[config.mk]
export PLATFORM = asap7
export DESIGN_NAME = palm_locator
export DESIGN_NICKNAME = d
export VERILOG_FILES = /design/src/rtl/palm_locator.sv
export SDC_FILE = /design/constraint.sdc
export NUM_CORES = 1
export LEC_CHECK = 0
export ABC_AREA = 1
export BUFFER_PORTS_ARGS = -buffer_cell BUFx4_ASAP7_75t_R
export CELL_PAD_IN_SITES_DETAIL_PLACEMENT = 0
export CELL_PAD_IN_SITES_GLOBAL_PLACEMENT = 1
export CORE_MARGIN = 1
export CORE_UTILIZATION = 45
export CORNER = TC
export DETAILED_ROUTE_END_ITERATION = 10
export GPL_TIMING_DRIVEN = 0
export MAX_ROUTING_LAYER = M5
export PLACE_DENSITY = 0.8
export SLEW_MARGIN = 40
export SYNTH_ARGS = -nofsm -noshare
export SYNTH_HDL_FRONTEND = slang
export SYNTH_SLANG_ARGS = --single-unit
[constraint.sdc]
# times in ps, capacitances in fF
create_clock -name clk -period 760 [get_ports clk]
set_input_delay 0 -clock clk [delete_from_list [all_inputs] [get_ports clk]]
set_output_delay 0 -clock clk [all_outputs]
set_load 1 [all_outputs]
[src/rtl/palm_locator.sv]
// palm_locator: scans a raster-ordered binary image and publishes the bounding
// box of the first vertical block of rows that each hold a wide run of object
// pixels. A zero box means no palm was found.
//
// Handshake: a pixel is consumed on any clock edge where pixel_valid is high
// while the block is in IDLE with frame_start high, or in SCAN. There is no
// backpressure. palm_done is a one-cycle strobe that marks the box outputs as
// freshly updated.
module palm_locator #(
    parameter int IMAGE_WIDTH   = 120,
    parameter int IMAGE_HEIGHT  = 160,
    parameter int MIN_PALM_RUN  = 20,
    parameter int MIN_PALM_ROWS = 8
) (
    input  logic       clk,
    input  logic       rst,
    input  logic       frame_start,
    input  logic       pixel_valid,
    input  logic       object_image,
    output logic [7:0] palm_width,
    output logic [7:0] palm_height,
    output logic [7:0] start_of_palm_r,
    output logic [7:0] start_of_palm_c,
    output logic [7:0] end_of_palm_r,
    output logic [7:0] end_of_palm_c,
    output logic       palm_done,
    output logic       busy
);

    localparam logic [7:0] LAST_COL = 8'(IMAGE_WIDTH - 1);
    localparam logic [7:0] LAST_ROW = 8'(IMAGE_HEIGHT - 1);
    localparam logic [7:0] MIN_RUN  = 8'(MIN_PALM_RUN);
    localparam logic [7:0] MIN_ROWS = 8'(MIN_PALM_ROWS);

    typedef enum logic [1:0] {S_IDLE, S_SCAN, S_CLOSE, S_PUBLISH} state_t;
    state_t state_q, state_d;

    // Pixel position and per-row run trackers.
    logic [7:0] col_q, col_d, row_q, row_d;
    logic [7:0] cur_len_q, cur_len_d, cur_start_q, cur_start_d;
    logic [7:0] max_len_q, max_len_d, max_start_q, max_start_d, max_end_q, max_end_d;
    // Currently open block of qualifying rows.
    logic       blk_open_q, blk_open_d;
    logic [7:0] blk_start_r_q, blk_start_r_d, blk_end_r_q, blk_end_r_d;
    logic [7:0] blk_rows_q, blk_rows_d, blk_min_c_q, blk_min_c_d, blk_max_c_q, blk_max_c_d;
    // First accepted block of the frame.
    logic       cap_valid_q, cap_valid_d;
    logic [7:0] cap_start_r_q, cap_start_r_d, cap_end_r_q, cap_end_r_d;
    logic [7:0] cap_start_c_q, cap_start_c_d, cap_end_c_q, cap_end_c_d;
    // Published outputs.
    logic [7:0] palm_width_q, palm_width_d, palm_height_q, palm_height_d;
    logic [7:0] start_r_q, start_r_d, start_c_q, start_c_d, end_r_q, end_r_d, end_c_q, end_c_d;
    logic       palm_done_q, palm_done_d;

    logic       accept, restart, row_end, frame_end, qualifies, close_blk;
    logic [7:0] eff_col, eff_row, run_len, run_start;

    // Pixel acceptance and the position the accepted pixel occupies.
    always_comb begin
        accept    = pixel_valid && ((state_q == S_IDLE && frame_start) || state_q == S_SCAN);
        restart   = accept && frame_start;
        eff_col   = restart ? 8'd0 : col_q;
        eff_row   = restart ? 8'd0 : row_q;
        row_end   = (eff_col == LAST_COL);
        frame_end = accept && row_end && (eff_row == LAST_ROW);
    end

    // State register.
    always_ff @(posedge clk or posedge rst) begin
        if (rst) state_q <= S_IDLE;
        else     state_q <= state_d;
    end

    // Next-state logic.
    always_comb begin
        state_d = state_q;
        case (state_q)
            S_IDLE:    if (accept) state_d = frame_end ? S_CLOSE : S_SCAN;
            S_SCAN:    if (frame_end) state_d = S_CLOSE;
            S_CLOSE:   state_d = S_PUBLISH;
            S_PUBLISH: state_d = S_IDLE;
            default:   state_d = S_IDLE;
        endcase
    end

    // Output logic: busy flag and the values loaded when publishing.
    always_comb begin
        busy          = (state_q == S_SCAN) || (state_q == S_CLOSE);
        palm_done_d   = (state_q == S_PUBLISH);
        palm_width_d  = palm_width_q;
        palm_height_d = palm_height_q;
        start_r_d     = start_r_q;
        start_c_d     = start_c_q;
        end_r_d       = end_r_q;
        end_c_d       = end_c_q;
        if (state_q == S_PUBLISH) begin
            if (cap_valid_q) begin
                palm_width_d  = cap_end_c_q - cap_start_c_q + 8'd1;
                palm_height_d = cap_end_r_q - cap_start_r_q + 8'd1;
                start_r_d     = cap_start_r_q;
                start_c_d     = cap_start_c_q;
                end_r_d       = cap_end_r_q;
                end_c_d       = cap_end_c_q;
            end else begin
                palm_width_d  = 8'd0;
                palm_height_d = 8'd0;
                start_r_d     = 8'd0;
                start_c_d     = 8'd0;
                end_r_d       = 8'd0;
                end_c_d       = 8'd0;
            end
        end
    end

    // Run tracking, row close and block open/extend/close decisions.
    always_comb begin
        col_d = col_q;                 row_d = row_q;
        cur_len_d = cur_len_q;         cur_start_d = cur_start_q;
        max_len_d = max_len_q;         max_start_d = max_start_q;   max_end_d = max_end_q;
        blk_open_d = blk_open_q;       blk_start_r_d = blk_start_r_q; blk_end_r_d = blk_end_r_q;
        blk_rows_d = blk_rows_q;       blk_min_c_d = blk_min_c_q;   blk_max_c_d = blk_max_c_q;
        cap_valid_d = cap_valid_q;     cap_start_r_d = cap_start_r_q; cap_end_r_d = cap_end_r_q;
        cap_start_c_d = cap_start_c_q; cap_end_c_d = cap_end_c_q;
        run_len = 8'd0;
        run_start = 8'd0;
        qualifies = 1'b0;
        close_blk = 1'b0;

        // A new frame forgets any block or capture from the previous scan.
        if (restart) begin
            blk_open_d = 1'b0;    blk_start_r_d = 8'd0; blk_end_r_d = 8'd0;
            blk_rows_d = 8'd0;    blk_min_c_d = 8'd0;   blk_max_c_d = 8'd0;
            cap_valid_d = 1'b0;   cap_start_r_d = 8'd0; cap_end_r_d = 8'd0;
            cap_start_c_d = 8'd0; cap_end_c_d = 8'd0;
        end

        if (accept) begin
            if (eff_col == 8'd0) begin
                cur_len_d = 8'd0; cur_start_d = 8'd0;
                max_len_d = 8'd0; max_start_d = 8'd0; max_end_d = 8'd0;
            end
            if (object_image) begin
                if (cur_len_d == 8'd0) begin
                    run_len   = 8'd1;
                    run_start = eff_col;
                end else begin
                    run_len   = (cur_len_d == 8'hFF) ? 8'hFF : cur_len_d + 8'd1;
                    run_start = cur_start_d;
                end
            end
            cur_len_d   = run_len;
            cur_start_d = run_start;
            // The growing run takes over the row record once strictly longer,
            // so its end column follows the run until it stops.
            if (run_len > max_len_d) begin
                max_len_d   = run_len;
                max_start_d = run_start;
                max_end_d   = eff_col;
            end
            if (row_end) begin
                col_d = 8'd0;
                row_d = (eff_row == LAST_ROW) ? 8'd0 : eff_row + 8'd1;
                qualifies = (max_len_d >= MIN_RUN);
                if (qualifies) begin
                    if (!blk_open_d) begin
                        blk_open_d    = 1'b1;
                        blk_start_r_d = eff_row;
                        blk_min_c_d   = max_start_d;
                        blk_max_c_d   = max_end_d;
                        blk_rows_d    = 8'd1;
                    end else begin
                        blk_rows_d  = blk_rows_d + 8'd1;
                        blk_min_c_d = (max_start_d < blk_min_c_d) ? max_start_d : blk_min_c_d;
                        blk_max_c_d = (max_end_d > blk_max_c_d) ? max_end_d : blk_max_c_d;
                    end
                    blk_end_r_d = eff_row;
                end else begin
                    close_blk = blk_open_d;
                end
            end else begin
                col_d = eff_col + 8'd1;
                row_d = eff_row;
            end
        end

        // A block still open after the last row is judged in CLOSE.
        if (state_q == S_CLOSE) close_blk = blk_open_d;

        if (close_blk) begin
            if (blk_rows_d >= MIN_ROWS && !cap_valid_d) begin
                cap_valid_d   = 1'b1;
                cap_start_r_d = blk_start_r_d;
                cap_end_r_d   = blk_end_r_d;
                cap_start_c_d = blk_min_c_d;
                cap_end_c_d   = blk_max_c_d;
            end
            blk_open_d = 1'b0;
        end
    end

    // Datapath and output registers.
    always_ff @(posedge clk or posedge rst) begin
        if (rst) begin
            col_q <= '0;         row_q <= '0;
            cur_len_q <= '0;     cur_start_q <= '0;
            max_len_q <= '0;     max_start_q <= '0;   max_end_q <= '0;
            blk_open_q <= 1'b0;  blk_start_r_q <= '0; blk_end_r_q <= '0;
            blk_rows_q <= '0;    blk_min_c_q <= '0;   blk_max_c_q <= '0;
            cap_valid_q <= 1'b0; cap_start_r_q <= '0; cap_end_r_q <= '0;
            cap_start_c_q <= '0; cap_end_c_q <= '0;
            palm_width_q <= '0;  palm_height_q <= '0;
            start_r_q <= '0;     start_c_q <= '0;     end_r_q <= '0;     end_c_q <= '0;
            palm_done_q <= 1'b0;
        end else begin
            col_q <= col_d;                 row_q <= row_d;
            cur_len_q <= cur_len_d;         cur_start_q <= cur_start_d;
            max_len_q <= max_len_d;         max_start_q <= max_start_d;   max_end_q <= max_end_d;
            blk_open_q <= blk_open_d;       blk_start_r_q <= blk_start_r_d; blk_end_r_q <= blk_end_r_d;
            blk_rows_q <= blk_rows_d;       blk_min_c_q <= blk_min_c_d;   blk_max_c_q <= blk_max_c_d;
            cap_valid_q <= cap_valid_d;     cap_start_r_q <= cap_start_r_d; cap_end_r_q <= cap_end_r_d;
            cap_start_c_q <= cap_start_c_d; cap_end_c_q <= cap_end_c_d;
            palm_width_q <= palm_width_d;   palm_height_q <= palm_height_d;
            start_r_q <= start_r_d;         start_c_q <= start_c_d;
            end_r_q <= end_r_d;             end_c_q <= end_c_d;
            palm_done_q <= palm_done_d;
        end
    end

    assign palm_width      = palm_width_q;
    assign palm_height     = palm_height_q;
    assign start_of_palm_r = start_r_q;
    assign start_of_palm_c = start_c_q;
    assign end_of_palm_r   = end_r_q;
    assign end_of_palm_c   = end_c_q;
    assign palm_done       = palm_done_q;

endmodule

[asap7_excerpts/config.mk]
# Excerpt of asap7/config.mk
# The design's config.mk overrides what is set with ?=.
export DONT_USE_CELLS          = *x1p*_ASAP7* *xp*_ASAP7*
export DONT_USE_CELLS          += SDF* ICG*
export MIN_ROUTING_LAYER       ?= M2
export MIN_CLK_ROUTING_LAYER   ?= M4
export MAX_ROUTING_LAYER       ?= M7
[asap7_excerpts/tech.lef]
# Excerpt of asap7/lef/asap7_tech_1x_201209.lef
LAYER M2
  TYPE ROUTING ;
  DIRECTION HORIZONTAL ;
  WIDTH 0.018 ;
  PITCH 0.045 0.036 ;
END M2
LAYER M3
  TYPE ROUTING ;
  DIRECTION VERTICAL ;
  PITCH 0.036 ;
  WIDTH 0.018 ;
END M3
LAYER M4
  TYPE ROUTING ;
  DIRECTION HORIZONTAL ;
  PITCH 0.048 ;
  WIDTH 0.024 ;
END M4
LAYER M5
  TYPE ROUTING ;
  DIRECTION VERTICAL ;
  PITCH 0.048 ;
  WIDTH 0.024 ;
END M5
LAYER M6
  TYPE ROUTING ;
  DIRECTION HORIZONTAL ;
  PITCH 0.064 ;
  WIDTH 0.032 ;
END M6
LAYER M7
  TYPE ROUTING ;
  DIRECTION VERTICAL ;
  PITCH 0.064 ;
  WIDTH 0.032 ;
  TYPE ROUTING ;
  DIRECTION VERTICAL ;
END M7
# Excerpt of asap7/lef/asap7sc7p5t_28_R_1x_220121a.lef
SITE asap7sc7p5t
  CLASS CORE ;
  SIZE 0.054 BY 0.270 ;
END asap7sc7p5t
[asap7_excerpts/setRC.tcl]
# Excerpt of asap7/setRC.tcl
# Resistance in kohm and capacitance in fF, per um of wire. Final timing uses extracted values instead.
set_layer_rc -layer M2 -resistance 4.62311E-02 -capacitance 1.84542E-01
set_layer_rc -layer M3 -resistance 3.63251E-02 -capacitance 1.53955E-01
set_layer_rc -layer M4 -resistance 2.03083E-02 -capacitance 1.89434E-01
set_layer_rc -layer M5 -resistance 1.93005E-02 -capacitance 1.71593E-01
set_layer_rc -layer M6 -resistance 1.18619E-02 -capacitance 1.76146E-01
set_layer_rc -layer M7 -resistance 1.25311E-02 -capacitance 1.47030E-01
set_wire_rc -signal -resistance 3.23151E-02 -capacitance 1.73323E-01
set_wire_rc -clock -resistance 5.13971E-02 -capacitance 1.44549E-01
[asap7_excerpts/cells.lib]
/* Excerpt of the cell library that the flow read, with its values unchanged. Cells: for some kinds
   of gate, the type with the most total area after synthesis of the first run. It also covers part
   of the worst setup path after layout of the first run. Delay tables are given for some arcs of
   that path, cut to the rows and columns near its slews and loads. Where several tables fit an
   arc's edges, the slowest sets its delay; tables that set no delay on this path are left out.
   Further tables are examples, with their first few index points only. All files have the units and
   conditions of the first. Everything else is left out. */
/* asap7/lib/NLDM/asap7sc7p5t_AO_RVT_TT_nldm_211120.lib.gz */
library (asap7sc7p5t_AO_RVT_TT_nldm_211120) {
  delay_model : table_lookup;
  capacitive_load_unit (1,ff);
  leakage_power_unit : "1pW";
  time_unit : "1ps";
  voltage_unit : "1V";
  nom_temperature : 25;
  nom_voltage : 0.7;
  operating_conditions (PVT_0P7V_25C) {
    process : 1;
    temperature : 25;
    voltage : 0.7;
  }
  lu_table_template (delay_template_7x7_x1) {
    variable_1 : input_net_transition;
    variable_2 : total_output_net_capacitance;
  }
  cell (AOI21x1_ASAP7_75t_R) {
    area : 0.11664;
    pin (Y) {
      direction : output;
      function : "(!A1 * !B) + (!A2 * !B)";
      timing () {
        related_pin : "A1";
        timing_sense : negative_unate;
        timing_type : combinational;
        cell_rise (delay_template_7x7_x1) {
          index_1 ("5, 10, 20");
          index_2 ("0.72, 1.44");
          values ( \
            "9.76198, 12.7172", \
            "11.0027, 13.9756", \
            "13.1862, 16.4899" \
          );
        }
      }
    }
    pin (A1) {
      direction : input;
      capacitance : 1.11252;
    }
    pin (A2) {
      direction : input;
      capacitance : 0.963289;
    }
    pin (B) {
      direction : input;
      capacitance : 1.13437;
    }
  }
}
/* asap7/lib/NLDM/asap7sc7p5t_INVBUF_RVT_TT_nldm_220122.lib.gz */
library (asap7sc7p5t_INVBUF_RVT_TT_nldm_211120) {
  cell (INVx1_ASAP7_75t_R) {
    area : 0.04374;
    leakage_power () {
      value : 51.1588;
    }
    pin (Y) {
      direction : output;
      function : "!A";
    }
    pin (A) {
      direction : input;
      capacitance : 0.619928;
    }
  }
}
/* asap7/lib/NLDM/asap7sc7p5t_OA_RVT_TT_nldm_211120.lib.gz */
library (asap7sc7p5t_OA_RVT_TT_nldm_211120) {
  lu_table_template (delay_template_7x7_x1) {
    variable_1 : input_net_transition;
    variable_2 : total_output_net_capacitance;
  }
  cell (OAI21x1_ASAP7_75t_R) {
    area : 0.11664;
    leakage_power () {
      value : 140.085;
    }
    pin (Y) {
      direction : output;
      function : "(!A1 * !A2) + (!B)";
      timing () {
        related_pin : "A2";
        timing_sense : negative_unate;
        timing_type : combinational;
        cell_fall (delay_template_7x7_x1) {
          index_1 ("5, 10, 20, 40, 80, 160");
          index_2 ("0.72, 1.44, 2.88, 5.76");
          values ( \
            "7.93771, 10.0274, 14.1564, 22.3488", \
            "9.15038, 11.2579, 15.4091, 23.6117", \
            "11.1191, 13.4981, 17.8524, 26.0543", \
            "14.0621, 16.9359, 21.9755, 30.9006", \
            "17.9028, 21.7487, 28.0838, 38.6772", \
            "22.6691, 27.8013, 36.4449, 50.1675" \
          );
        }
      }
    }
    pin (A1) {
      direction : input;
      capacitance : 1.1124;
    }
    pin (A2) {
      direction : input;
      capacitance : 0.952497;
    }
    pin (B) {
      direction : input;
      capacitance : 1.25069;
    }
  }
}
/* asap7/lib/NLDM/asap7sc7p5t_SEQ_RVT_TT_nldm_220123.lib */
library (asap7sc7p5t_SEQ_RVT_TT_nldm_220123) {
  lu_table_template (delay_template_7x7) {
    variable_1 : input_net_transition;
    variable_2 : total_output_net_capacitance;
  }
  power_lut_template (passive_power_template_7x1) {
    variable_1 : input_transition_time;
  }
  cell (DFFASRHQNx1_ASAP7_75t_R) {
    area : 0.37908;
    leakage_power () {
      value : 288.555;
    }
    pin (QN) {
      direction : output;
      function : "IQN";
      timing () {
        related_pin : "CLK";
        timing_sense : non_unate;
        timing_type : rising_edge;
        cell_fall (delay_template_7x7) {
          index_1 ("10, 20");
          index_2 ("1.44, 2.88");
          values ( \
            "59.8579, 68.9454", \
            "63.2169, 72.3062" \
          );
        }
      }
    }
    pin (CLK) {
      direction : input;
      capacitance : 0.462899;
      internal_power () {
        when : "(!D * !RESETN * !SETN * !QN)";
        rise_power (passive_power_template_7x1) {
          index_1 ("5, 10");
          values ( \
            "0.267014, 0.264108" \
          );
        }
      }
    }
    pin (D) {
      direction : input;
      capacitance : 0.561679;
    }
    pin (RESETN) {
      direction : input;
      capacitance : 0.73979;
    }
    pin (SETN) {
      direction : input;
      capacitance : 1.07945;
    }
    ff (IQN,IQNN) {
      clear : "!SETN";
      clocked_on : "CLK";
      next_state : "!D";
      preset : "!RESETN";
    }
  }
}
/* asap7/lib/NLDM/asap7sc7p5t_SIMPLE_RVT_TT_nldm_211120.lib.gz */
library (asap7sc7p5t_SIMPLE_RVT_TT_nldm_211120) {
  lu_table_template (delay_template_7x7_x1) {
    variable_1 : input_net_transition;
    variable_2 : total_output_net_capacitance;
  }
  cell (NAND2x1_ASAP7_75t_R) {
    area : 0.08748;
    leakage_power () {
      value : 91.2355;
    }
    pin (Y) {
      direction : output;
      function : "(!A) + (!B)";
      timing () {
        related_pin : "A";
        timing_sense : negative_unate;
        timing_type : combinational;
        cell_fall (delay_template_7x7_x1) {
          index_1 ("20, 40");
          index_2 ("0.72, 1.44");
          values ( \
            "10.6367, 13.1409", \
            "13.2224, 16.3091" \
          );
        }
      }
    }
    pin (A) {
      direction : input;
      capacitance : 0.990183;
    }
    pin (B) {
      direction : input;
      capacitance : 0.990331;
    }
  }
  cell (NOR2x1_ASAP7_75t_R) {
    area : 0.08748;
    leakage_power () {
      value : 82.0628;
    }
    pin (Y) {
      direction : output;
      function : "(!A * !B)";
    }
    pin (A) {
      direction : input;
      capacitance : 1.00136;
    }
    pin (B) {
      direction : input;
      capacitance : 1.01718;
    }
  }
  cell (XOR2x1_ASAP7_75t_R) {
    area : 0.17496;
    pin (Y) {
      direction : output;
      function : "(A * !B) + (!A * B)";
      timing () {
        related_pin : "A";
        timing_sense : positive_unate;
        timing_type : combinational;
        when : "!B";
        cell_rise (delay_template_7x7_x1) {
          index_1 ("40, 80, 160");
          index_2 ("1.44, 2.88");
          values ( \
            "29.843, 35.7041", \
            "36.1852, 41.969", \
            "44.7842, 50.5575" \
          );
        }
      }
    }
    pin (A) {
      direction : input;
      capacitance : 1.519;
    }
    pin (B) {
      direction : input;
      capacitance : 1.52258;
    }
  }
}
[Use of the excerpt's cells after synthesis of the first run]
Instances and area
  DFFASRHQNx1: count 181, area of all instances 68.613 µm²
  NOR2x1: count 192, area of all instances 16.796 µm²
  OAI21x1: count 119, area of all instances 13.880 µm²
  INVx1: count 280, area of all instances 12.247 µm²
  NAND2x1: count 121, area of all instances 10.585 µm²
  AOI21x1: count 62, area of all instances 7.232 µm²
  XOR2x1: count 1, area of all instances 0.175 µm²
  types not in the excerpt (28): count 407, area of all instances 45.898 µm²
  total: count 1363, area of all instances 175.427 µm²

[Cell delays on the worst setup path of the routed design of the first run]
Extracted parasitics: loads include the wires, and delays are computed at the effective capacitance, not at the whole load.
Launch
  kind: flip-flop to flip-flop
  clock arrival at the launching flip-flop: 87.7 ps
Arc by arc
  DFFASRHQNx1: pins CLK -> QN, edge in and out rise -> fall, wire delay to the input 0.0 ps, input slew 18.9 ps, load 2.87 fF, arc delay 71.7 ps
  NAND2x2: pins B -> Y, edge in and out fall -> rise, wire delay to the input 0.2 ps, input slew 38.3 ps, load 5.86 fF, arc delay 29.3 ps
  OAI22x1: pins A1 -> Y, edge in and out rise -> fall, wire delay to the input 0.5 ps, input slew 35.6 ps, load 2.65 fF, arc delay 24.2 ps
  NAND2x2: pins A -> Y, edge in and out fall -> rise, wire delay to the input 0.3 ps, input slew 36.3 ps, load 5.76 fF, arc delay 30.3 ps
  NOR2x2: pins A -> Y, edge in and out rise -> fall, wire delay to the input 0.7 ps, input slew 36.7 ps, load 7.66 fF, arc delay 29.4 ps
  NOR2x1: pins B -> Y, edge in and out fall -> rise, wire delay to the input 1.8 ps, input slew 37.4 ps, load 2.15 fF, arc delay 23.3 ps
  NAND2x1: pins B -> Y, edge in and out rise -> fall, wire delay to the input 0.2 ps, input slew 30.0 ps, load 2.12 fF, arc delay 17.5 ps
  NOR2x2: pins B -> Y, edge in and out fall -> rise, wire delay to the input 0.2 ps, input slew 21.4 ps, load 4.49 fF, arc delay 19.2 ps
  NAND2x2: pins B -> Y, edge in and out rise -> fall, wire delay to the input 0.9 ps, input slew 27.0 ps, load 6.05 fF, arc delay 19.9 ps
  AOI21x1: pins A2 -> Y, edge in and out fall -> rise, wire delay to the input 0.4 ps, input slew 26.3 ps, load 4.98 fF, arc delay 32.3 ps
  XOR2x1: pins A -> Y, edge in and out rise -> rise, wire delay to the input 0.6 ps, input slew 64.8 ps, load 1.87 fF, arc delay 35.4 ps
  INVx1: pins A -> Y, edge in and out rise -> fall, wire delay to the input 0.2 ps, input slew 30.2 ps, load 1.10 fF, arc delay 13.8 ps
  [... 8 more ...]
  OAI21x1: pins A2 -> Y, edge in and out rise -> fall, wire delay to the input 0.8 ps, input slew 44.5 ps, load 3.66 fF, arc delay 24.9 ps
  BUFx6f: pins A -> Y, edge in and out fall -> fall, wire delay to the input 0.5 ps, input slew 37.7 ps, load 8.99 fF, arc delay 30.7 ps
  NOR2x1: pins B -> Y, edge in and out fall -> rise, wire delay to the input 1.0 ps, input slew 16.9 ps, load 0.62 fF, arc delay 11.0 ps
  AND2x2: pins B -> Y, edge in and out rise -> rise, wire delay to the input 0.1 ps, input slew 12.4 ps, load 2.00 fF, arc delay 23.1 ps
  INVx2: pins A -> Y, edge in and out rise -> fall, wire delay to the input 0.2 ps, input slew 14.8 ps, load 1.15 fF, arc delay 7.8 ps
  AOI21x1: pins A1 -> Y, edge in and out fall -> rise, wire delay to the input 0.1 ps, input slew 7.6 ps, load 1.03 fF, arc delay 11.7 ps
  NAND2x1: pins A -> Y, edge in and out rise -> fall, wire delay to the input 0.1 ps, input slew 21.7 ps, load 1.02 fF, arc delay 11.9 ps
  OAI21x1: pins A2 -> Y, edge in and out fall -> rise, wire delay to the input 0.1 ps, input slew 13.3 ps, load 2.05 fF, arc delay 17.7 ps
  BUFx6f: pins A -> Y, edge in and out rise -> rise, wire delay to the input 0.2 ps, input slew 27.7 ps, load 13.07 fF, arc delay 28.9 ps
  BUFx6f: pins A -> Y, edge in and out rise -> rise, wire delay to the input 1.3 ps, input slew 25.0 ps, load 5.91 fF, arc delay 23.3 ps
  OAI21x1: pins A2 -> Y, edge in and out rise -> fall, wire delay to the input 0.2 ps, input slew 13.5 ps, load 1.36 fF, arc delay 11.8 ps
  OAI21x1: pins B -> Y, edge in and out fall -> rise, wire delay to the input 0.1 ps, input slew 17.2 ps, load 0.66 fF, arc delay 9.2 ps
At the end point
  data arrival time: 823.5 ps
  data required time: 827.6 ps
  path slack: 4.1 ps

==> summary.md, run 1 <==
| Metric | Value |
|---|---|
| Status | finished clean |
| Area grow syn2layout | 18.3% |
| Logic pwr share | a little over two fifths |
| VDD IR max | approximately 1.8 mV |
| Tightest Pin Transition | 104 ps |
| Wire length per cell | around 2.0 um |
| Pins Over Slew Limit | 0 |
| Final hold violations | 0 |
| Synth area leaders | DFFASRHQNx1 39%, NOR2x1 9.6%, OAI21x1 7.9% |
| Endpoints failing setup | 0 |
| Share of post-route cells with drive strength above 1 | between 20% and 30% |
| Worst relative slew slack | between 60% and 70% |
| Clock share of power | 30.7% |
| Crit path DAT | 824 ps |
| NetSw | between 0.3 and 0.4 mW |
| Grt ovf | 0 |
| Setup WS post-layout | 4.08 ps |
| Netlist cell types | 35 |
| Die area | 473 um^2 |
| GR peak layer | M2 |
| Most frequent cells in the layout | 274 x INVx1, 186 x NOR2x1, 181 x DFFASRHQNx1, 181 x TIEHIx1, 119 x OAI21x1 |
| First-pass GRT wire length | 5820 um |
| CP max stage delay | 72 ps |
| Setup CP Type | register to register |
| Initial Utilization | a little under half |
| DRC | 0 |
| Post-Layout Cell Count | 1834 |
| Synthesized area per cell | ~0.13 um^2 |
| Hold WS | 3.95 ps |
| Internal | roughly 0.46 mW |
| Cell Pwr Density | 3820 nW/um^2 |
| Startpoint Class | register |
| Fin nets | 1692 |
| Seq/Total Area, Yosys | just under 40% |
| Crit. End Element | register |
| Synth top area share | 39.1% |
| Sw Share | a little over two fifths |
| Unrepaired setup endpoints after global routing | yes |
| Post-DP HPWL | 2880 um |
| Post-placement cell count | roughly 1700 |
| Crit path max-delay cell type | DFFASRHQNx1 |
| CTS tree | built |
| Total Power | 0.792 mW |
| Drt pass-1 iters | 6 |
| Vias in the first global route | ~11000 |
| Fin crit share | 99.5% |
| TritonCTS Buffers | 17 |
| Max-cap violations | 0 |
| Drt total wl | between 3000 and 4000 um |
| Die Height | 21.7 um |
| Largest area contributor in the netlist | DFFASRHQNx1 |
| Most common cell after layout, fill and taps aside | INVx1 |
| Pin count of the biggest net entering global routing | 39 |
| RePlAce Congestion | 0.621 |
| Clk sinks | roughly 180 |
| # port buffers | 53 |
| DIE WIDTH | 21.7 um |
| Final ANT Viol Nets | 0 |
| H-Tree Depth | 4 |
| Syn Inst Count | 1363 |
| Leakage | 172 nW |
| DR iter-0 viols | 200 |
| Number of synthesis warnings | 1 |
| Worst-case clock buffer depth | 2 |
| Worst-Skew Late Latency | 89 ps |
| CP Data Required Time | 828 ps |
| Register bit count reported by yosys | about 180 |
| Worst Skew | 6.56 ps |
| Fin crit period | about 760 ps |
| Grt M2 use | between 20% and 30% |
| Final setup TNS | 0 ps |
| Mapped Area | 175 um^2 |
| Register share of total power | between 20% and 30% |
| Clock-pin slew on the worst setup and hold paths | 19 ps |
| Most frequent CP cell | OAI21x1 |
| F_max | roughly 1.3 GHz |
| Num rows | approximately 70 |
| Root buffer selected by CTS | BUFx4 |
| Core area | 383 um^2 |
| CP max FO | 8 |
| Gr usage total | 12.5% |
| Vias post-DR | 12100 |
| Routed vias/inst | roughly 6.6 |
| GRT M3 Usage | 20.0% |
| Hold Path Class | input port to asynchronous set/reset pin |
| Setup WS pre-CTS | -86.8 ps |
| M4 usage | 1.60% |
| Antenna cells | 0 |
| I/O pin total | 55 |
==> synthesized netlist by cell type, drive strengths merged <==
library cell and count:
INV 282, NOR2 196, DFFASRHQN 181, NAND2 127
OAI21 119, AOI21 62, AO21 61, BUF 58
AO22 47, AND2 46, OA21 27, XOR2 24
OR3 23, AO32 17, NAND3 17, AND3 14
XNOR2 12, FA 10, NOR3 8, OA211 8
OA22 6, OAI22 5, AOI211 4, OR2 4
AND4 3, AOI22 1, TIEHI 1
==> path summary, 6_finish.rpt <==
check | from | endpoint | slack [ps] | cells past startpoint
max | state_q[1] | cap_start_r_q[0] | 4 | 31
max in group asynchronous | rst | blk_start_r_q[3] | 600 | 9
min | rst | start_of_palm_c[5] | 4 | 6
min reg2reg | max_len_q[1] | max_len_q[1] | 58 | 1
max reg2reg | state_q[1] | cap_start_r_q[0] | 4 | 31
min in group clk | frame_start | blk_rows_q[6] | 9 | 6
==> worst max-delay path, delay by kind of cell, from the launching register on <==
kind / cells / cell delay (ps)
xor+xnor: 1 / 35
buf+inv: 6 / 134
simple gates: 14 / 280
compound gates: 10 / 201
flops: 1 / 72
==> per-stage QoR <==
stage          utilization [%]  area, um^2
2_1_floorplan                -         183
3_3_place_gp              50.3         193
3_5_place_dp              50.8         195
4_1_cts                   53.2         204
5_1_grt                   54.2         208
6_report                  54.2         208
==> area by class of cell <==
class,instances,area [um^2]
clock buffers,23,4.53
fillers,2062,176
clock inverters,9,1.37
flip-flops and latches,181,68.6
well taps,144,4.20
multi-input cells,841,90.3
repair buffers,115,12.4
plain buffers,58,5.60
tie cells,181,7.92
inverters,282,12.5
==> logic make-up (layout without fill, tap and decap cells) <==
logic type                 count (synthesis)  in the layout  share of synthesized area, %
adders and majority gates                 10             10                          1.16
buffers and inverters                    340            487                          9.87
other                                      1            181                        0.0249
xor gates and xnor gates                  36             36                          3.30
DFF                                      181            181                          39.1
AOI/OAI and AO/OA                        357            357                          23.2
and+or+nand+nor                          438            438                          23.3
==> routing by layer <==
metal / vias up / wire, um
M7: - / 0
M3: 492 / 1880
M4: 38 / 213
M5: 0 / 50
M6: 0 / 0
M2: 6832 / 1540
M1: 4713 / -
==> power by group through the flow <==
stage                     logic [mW]  clock network, mW  registers (mW)
after floorplan                0.256                  0           0.206
after global placement         0.287                  0           0.208
after detailed placement       0.292                  0           0.208
after CTS                      0.314              0.247           0.203
after global routing           0.363              0.254           0.204
final                          0.346              0.243           0.203
==> timing repair <==
| action | in CTS | in global routing |
|---|---|---|
| setup endpoints to repair | 63 | 49 |
| gates cloned | 2 | 2 |
| hold endpoints to repair | 119 | 0 |
| hold buffers | 7 | 0 |
| resized for setup | 8 | 38 |
| pin swaps | 13 | 39 |
| setup buffers | 25 | 22 |
(Power assumes the default switching activity.)
==> run 2: changes to the inputs <==
Settings changed: HOLD_SLACK_MARGIN from default to 12.0.
==> summary.md, run 2 (same netlist as run 1, synthesis figures left out) <==
| Metric | Value |
|---|---|
| Pins Over Slew Limit | 0 (unchanged) |
| Fin crit period | 756 ps (-0.186 ps) |
| DRC | 0 (unchanged) |
| Worst-case clock buffer depth | 2 (unchanged) |
| Hold Path Class | input port to register |
| Final ANT Viol Nets | 0 (unchanged) |
| Crit path DAT | 822 ps (about the same) |
| Most frequent CP cell | OAI21x1 |
| Fin nets | 1697 (+0.30%) |
| Total Power | 0.793 mW (about the same) |
| H-Tree Depth | 4 (unchanged) |
| Drt total wl | 3690 um (+0.11%) |
| TritonCTS Buffers | 17 (unchanged) |
| Wire length per cell | 2.01 um (-0.16%) |
| Grt ovf | 0 (unchanged) |
| Leakage | 173 nW (+0.20%) |
| CP max stage delay | 72 ps (about the same) |
| VDD IR max | 1.77 mV (-0.13%) |
| Worst-Skew Late Latency | 88 ps (about the same) |
| Critical path endpoint | cap_end_c_q[2] |
| Setup CP Type | register to register |
| Reg-to-reg slack, setup | 4 ps (about the same) |
| Worst-case reg-to-reg path depth | 31 (unchanged) |
| Clock share of power | 30.7% (about the same) |
| NetSw | 0.334 mW (about the same) |
| Gr usage total | 12.5% (+0.019 points) |
| # port buffers | 53 (unchanged) |
| Unrepaired setup endpoints after global routing | yes |
| First-pass GRT wire length | 5830 um (+0.15%) |
| Routed vias/inst | 6.60 (+0.31%) |
| Tightest Pin Transition | 104 ps (-0.197 ps) |
| Sw Share | 42.1% (about the same) |
| Root buffer selected by CTS | BUFx4 |
| Vias post-DR | 12100 (+0.59%) |
| RePlAce Congestion | 0.621 (unchanged) |
| DIE WIDTH | 21.7 um (unchanged) |
| Status | finished clean |
| Crit path from | state_q[1] |
| Antenna cells | 0 (unchanged) |
| Final setup TNS | 0 ps (unchanged) |
| Final hold violations | 0 (unchanged) |
| Startpoint Class | register |
| Die Height | 21.7 um (unchanged) |
| CTS tree | built |
| Clk sinks | 181 (unchanged) |
| Crit path max-delay cell type | DFFASRHQNx1 |
| Endpoints failing setup | 0 (unchanged) |
| Fin crit share | 99.4% (about the same) |
| Internal | 0.459 mW (+0.11%) |
| Core area | 383 um^2 (unchanged) |
| Initial Utilization | 45.8% (unchanged) |
| Max-cap violations | 0 (unchanged) |
| Die area | 473 um^2 (unchanged) |
| Drt pass-1 iters | 6 (unchanged) |
| Num rows | 72 (unchanged) |
| Vias in the first global route | 11000 (+0.23%) |
| Logic pwr share | 43.7% (about the same) |
| Pin count of the biggest net entering global routing | 39 (unchanged) |
| Crit. End Element | register |
| FF-to-FF End | cap_end_c_q[2] |
| Post-DP HPWL | 2880 um (unchanged) |
| CP Data Required Time | 826 ps (about the same) |
| Area grow syn2layout | 18.5% |
| Share of post-route cells with drive strength above 1 | 21.8% (+0.23 points) |
| I/O pin total | 55 (unchanged) |
| Clock-pin slew on the worst setup and hold paths | 19 ps (about the same) |
| Worst relative slew slack | 67.4% (about the same) |
| Worst Skew | 6.83 ps (+0.272 ps) |
| Most frequent cells in the layout | 274 x INVx1, 186 x NOR2x1, 181 x DFFASRHQNx1, 181 x TIEHIx1, 119 x OAI21x1 |
| Register share of total power | 25.6% (about the same) |
| CP max FO | 8 (unchanged) |
| Most common cell after layout, fill and taps aside | INVx1 |
| Fillers | 2056 (-0.29%) |
| Cell Pwr Density | 3810 nW/um^2 (-0.10%) |
| F_max | 1.32 GHz (about the same) |
| R2R Path Start | state_q[1] |
| DR iter-0 viols | 208 (+4.0%) |
==> run 2: cell count changes in the layout (fill, tap and decap cells not counted) <==
cell | before | now
BUFx2 | 49 | 54
==> run 2: through the flow <==
step / setup slack [ps] / std cells / utilization [%] / hold slack (ps) / instance area [um^2]
2_1_floorplan: 1.32 / 1543 / - / 46.0 / 183
3_3_place_gp: -82.4 / 1740 / 50.3 / 58.9 / 193
3_5_place_dp: -86.8 / 1745 / 50.8 / 18.6 / 195
4_1_cts: 0.245 / 1816 / 53.3 / 13.8 / 204
5_1_grt: -29.6 / 1839 / 54.3 / 17.3 / 208
6_report: 4.26 / 1839 / 54.3 / 19.2 / 208
==> run 2: repair_timing <==
action | CTS | global route
hold buffers | 12 | 0
endpoints found under the hold margin | 121 | 0
pin swaps | 13 | 39
cloned | 2 | 2
setup buffers | 25 | 22
gates resized for setup | 8 | 38
endpoints found under the setup margin | 63 | 48
==> run 2: layer usage <==
| metal | global-route usage (%) | wire length [um] | vias to the layer above |
|---|---|---|---|
| M3 | 20.1 | 1890 | 506 |
| M5 | 1.74 | 50 | 0 |
| M1 | - | - | 4723 |
| M4 | 1.54 | 209 | 37 |
| M6 | - | 0 | 0 |
| M2 | 23.3 | 1540 | 6880 |
| M7 | - | 0 | - |
==> run 2: layout make-up <==
cell class,count,area [um^2],share of cell area (%)
Clock inverter,9,1.37,0.659
Sequential cell,181,68.6,33.0
Timing Repair Buffer,120,12.8,6.15
Tap cell,144,4.20,2.02
Buffer,58,5.60,2.69
Inverter,282,12.5,6.02
Tie cell,181,7.92,3.81
Clock buffer,23,4.53,2.18
Multi-Input combinational cell,841,90.3,43.5
==> run 2: power groups by stage <==
stage | combinational (mW) | sequential, mW | clock, mW
2_1_floorplan | 0.256 | 0.206 | 0
5_1_grt | 0.364 | 0.204 | 0.254
3_5_place_dp | 0.292 | 0.208 | 0
3_3_place_gp | 0.287 | 0.208 | 0
4_1_cts | 0.315 | 0.203 | 0.247
6_report | 0.346 | 0.203 | 0.243
==> run 2: worst min-delay path by stage <==
stage	start	endpoint	slack, ps	depth (start not counted)
after floorplan	pixel_valid	row_q[4]	46	4
after global placement	max_len_q[1]	max_len_q[1]	59	1
after detailed placement	rst	start_of_palm_c[2]	19	2
after CTS	pixel_valid	row_q[4]	14	7
after global routing	pixel_valid	row_q[4]	17	7
final	pixel_valid	row_q[4]	19	7
==> run 2: critical path, delay by kind of cell (launching register included) <==
kind	cells	cell delay (ps)
buf+inv	6	131
xor+xnor	1	35
compound gates	10	202
flops	1	72
simple gates	14	281
==> run 3: changes to the inputs <==
Settings changed: CORE_UTILIZATION 45 to 50, PLACE_DENSITY 0.8 to default, PLACE_DENSITY_LB_ADDON from default to 0.1.
Clock period 760 ps to 723 ps, I/O delays scaled along.
==> summary.md, run 3 (same netlist as run 1, synthesis figures left out) <==
| Metric | Value |
|---|---|
| Grt ovf | 0 (unchanged) |
| Worst-case clock buffer depth | 2 (unchanged) |
| # port buffers | 53 (unchanged) |
| Crit. End Element | register |
| Tightest Pin Transition | 107 ps (+3.23 ps) |
| RePlAce Congestion | 0.634 (+2.0%) |
| F_max | 1.31 GHz (-1.3%) |
| Setup WS post-layout | -42.8 ps (-47.1 ps) |
| Unrepaired setup endpoints after global routing | yes |
| Hold Path Class | input port to asynchronous set/reset pin |
| CP Data Required Time | 790 ps (-37 ps) |
| Crit path DAT | 832 ps (+10 ps) |
| First-pass GRT wire length | 6020 um (+3.3%) |
| Drt pass-1 iters | 4 (-2) |
| Clock-pin slew on the worst setup and hold paths | 19 ps (about the same) |
| Leakage | 179 nW (+3.5%) |
| Routed vias/inst | 6.72 (+1.8%) |
| Area grow syn2layout | 20.3% |
| Vias post-DR | 12500 (+2.9%) |
| Most frequent cells in the layout | 272 x INVx1, 185 x NOR2x1, 181 x DFFASRHQNx1, 181 x TIEHIx1, 119 x OAI21x1 |
| DRC | 0 (unchanged) |
| I/O pin total | 55 (unchanged) |
| DIE WIDTH | 20.7 um (-4.7%) |
| Setup CP Type | register to register |
| Num rows | 69 (-4.2%) |
| Vias in the first global route | 11200 (+2.5%) |
| Crit path from | state_q[1] |
| Internal | 0.469 mW (+2.1%) |
| Wire length per cell | 2.08 um (+3.8%) |
| Worst relative slew slack | 66.4% (-1.0 points) |
| Core area | 348 um^2 (-9.2%) |
| Logic pwr share | 46.5% (+2.8 points) |
| Pin count of the biggest net entering global routing | 39 (unchanged) |
| Share of post-route cells with drive strength above 1 | 23.5% (+1.7 points) |
| Final hold violations | 0 (unchanged) |
| CP max stage delay | 72 ps (about the same) |
| TritonCTS Buffers | 17 (unchanged) |
| Clock share of power | 28.1% (-2.6 points) |
| Fin nets | 1723 (+1.5%) |
| Post-DP Area | 195 um^2 (+0.22%) |
| Antenna cells | 0 (unchanged) |
| Pins Over Slew Limit | 0 (unchanged) |
| Worst-case reg-to-reg path depth | 31 (unchanged) |
| Endpoints failing setup | 46 (+46) |
| Cell Pwr Density | 3970 nW/um^2 (+4.2%) |
| Initial Utilization | 50.4% (+4.6 points) |
| NetSw | 0.369 mW (+11%) |
| Worst Path Buf+Inv | 7 (+1) |
| Number of cells on the critical path | 31 (unchanged) |
| Clk sinks | 181 (unchanged) |
| VDD IR max | 1.70 mV (-3.6%) |
| H-Tree Depth | 4 (unchanged) |
| Failing checks | negative setup slack |
| Worst Skew | 6.81 ps (-0.0235 ps) |
| Sw Share | 44.1% (+2.0 points) |
| Drt total wl | 3870 um (+4.9%) |
| Die area | 430 um^2 (-9.1%) |
| Fin area | 211 um^2 (+1.5%) |
| CTS tree | built |
| CP max FO | 7 (-1) |
| Root buffer selected by CTS | BUFx4 |
| Fin crit share | 106% (+6.5 points) |
| Crit path max-delay cell type | DFFASRHQNx1 |
| Post-DP HPWL | 2960 um (+2.6%) |
| R2R Path Start | state_q[1] |
| Startpoint Class | register |
| Max-cap violations | 0 (unchanged) |
| Total Power | 0.838 mW (+5.7%) |
| Worst-Skew Late Latency | 89 ps (about the same) |
| Hold WS | 23.7 ps (+4.57 ps) |
| Register share of total power | 25.5% (about the same) |
| Top Family by Delay on Critical Path | simple AND/OR/NAND/NOR gates |
| Status | complete, but fails checks |
| Die Height | 20.7 um (-4.7%) |
| Fillers | 1982 (-3.6%) |
| Most common cell after layout, fill and taps aside | INVx1 |
| DR iter-0 viols | 286 (+38%) |
| Gr usage total | 14.4% (+1.9 points) |
| Fin crit period | 766 ps (+10.1 ps) |
| Final ANT Viol Nets | 0 (unchanged) |
-- run 3: cell count changes in the layout (fill, tap and decap cells not counted), sizes merged --
cell,previous run,this run
BUF,201,221
INV,289,293
CKINVDC,2,4
-- run 3: what timing repair did --
item | 4_1_cts | 5_1_grt
pin swaps | 55 | 50
endpoints found under the hold margin | 139 | 0
hold buffers | 12 | 0
gates resized for setup | 44 | 15
gates cloned | 6 | 0
setup endpoints to repair | 70 | 55
setup buffers | 46 | 26
-- run 3: per-stage QoR --
step	utilization [%]	std cells	setup TNS, ps	worst slack (ps)
floorplan	-	1543	-942	-29.6
global placement	55.5	1734	-6212	-127
detailed placement	56.0	1740	-6485	-131
CTS	59.8	1836	-1840	-49.4
global route	60.6	1859	-2922	-69.2
finish	60.6	1859	-1555	-42.8
-- run 3: layout make-up --
class / count / area [um^2] / share of cell area, %
sequential: 181 / 68.6 / 32.5
tie: 181 / 7.92 / 3.75
clock buffer: 17 / 3.37 / 1.60
timing repair buffer: 146 / 15.8 / 7.50
tap: 138 / 4.02 / 1.91
buffer: 58 / 5.51 / 2.61
clock inverter: 15 / 2.33 / 1.11
inverter: 282 / 12.5 / 5.94
multi-input combinational: 841 / 90.9 / 43.1
-- run 3: path summary, 6_finish.rpt --
path / endpoint / slack [ps]
setup / recovery: cap_end_c_q[1] / -43
hold / removal: start_of_palm_c[2] / 24
setup reg to reg: cap_end_c_q[1] / -43
hold reg to reg: max_len_q[0] / 59
max in group asynchronous: blk_end_r_q[3] / 539
min in group clk: blk_rows_q[6] / 25
-- run 3: routing by layer --
metal  up-vias  track usage (%)  wire, um
M1        4775                -         -
M2        7150             26.3      1520
M3         531             23.9      2040
M4          42             1.81       265
M5           0             1.79        45
M6           0                -         0
M7           -                -         0
-- run 3: worst reg2reg max path: cells and delay by family (launching register included) --
| kind | cells | stage delay [ps] |
|---|---|---|
| buffers and inverters | 7 | 148 |
| AOI/OAI and AO/OA | 10 | 219 |
| and+or+nand+nor | 13 | 269 |
| DFF | 1 | 72 |
| xor gates and xnor gates | 1 | 35 |
-- run 3: power groups by stage --
stage	sequential, mW	clock (mW)	combinational (mW)
2_1_floorplan	0.217	0	0.275
3_3_place_gp	0.219	0	0.312
3_5_place_dp	0.218	0	0.317
4_1_cts	0.213	0.237	0.371
5_1_grt	0.214	0.246	0.406
6_report	0.213	0.235	0.390
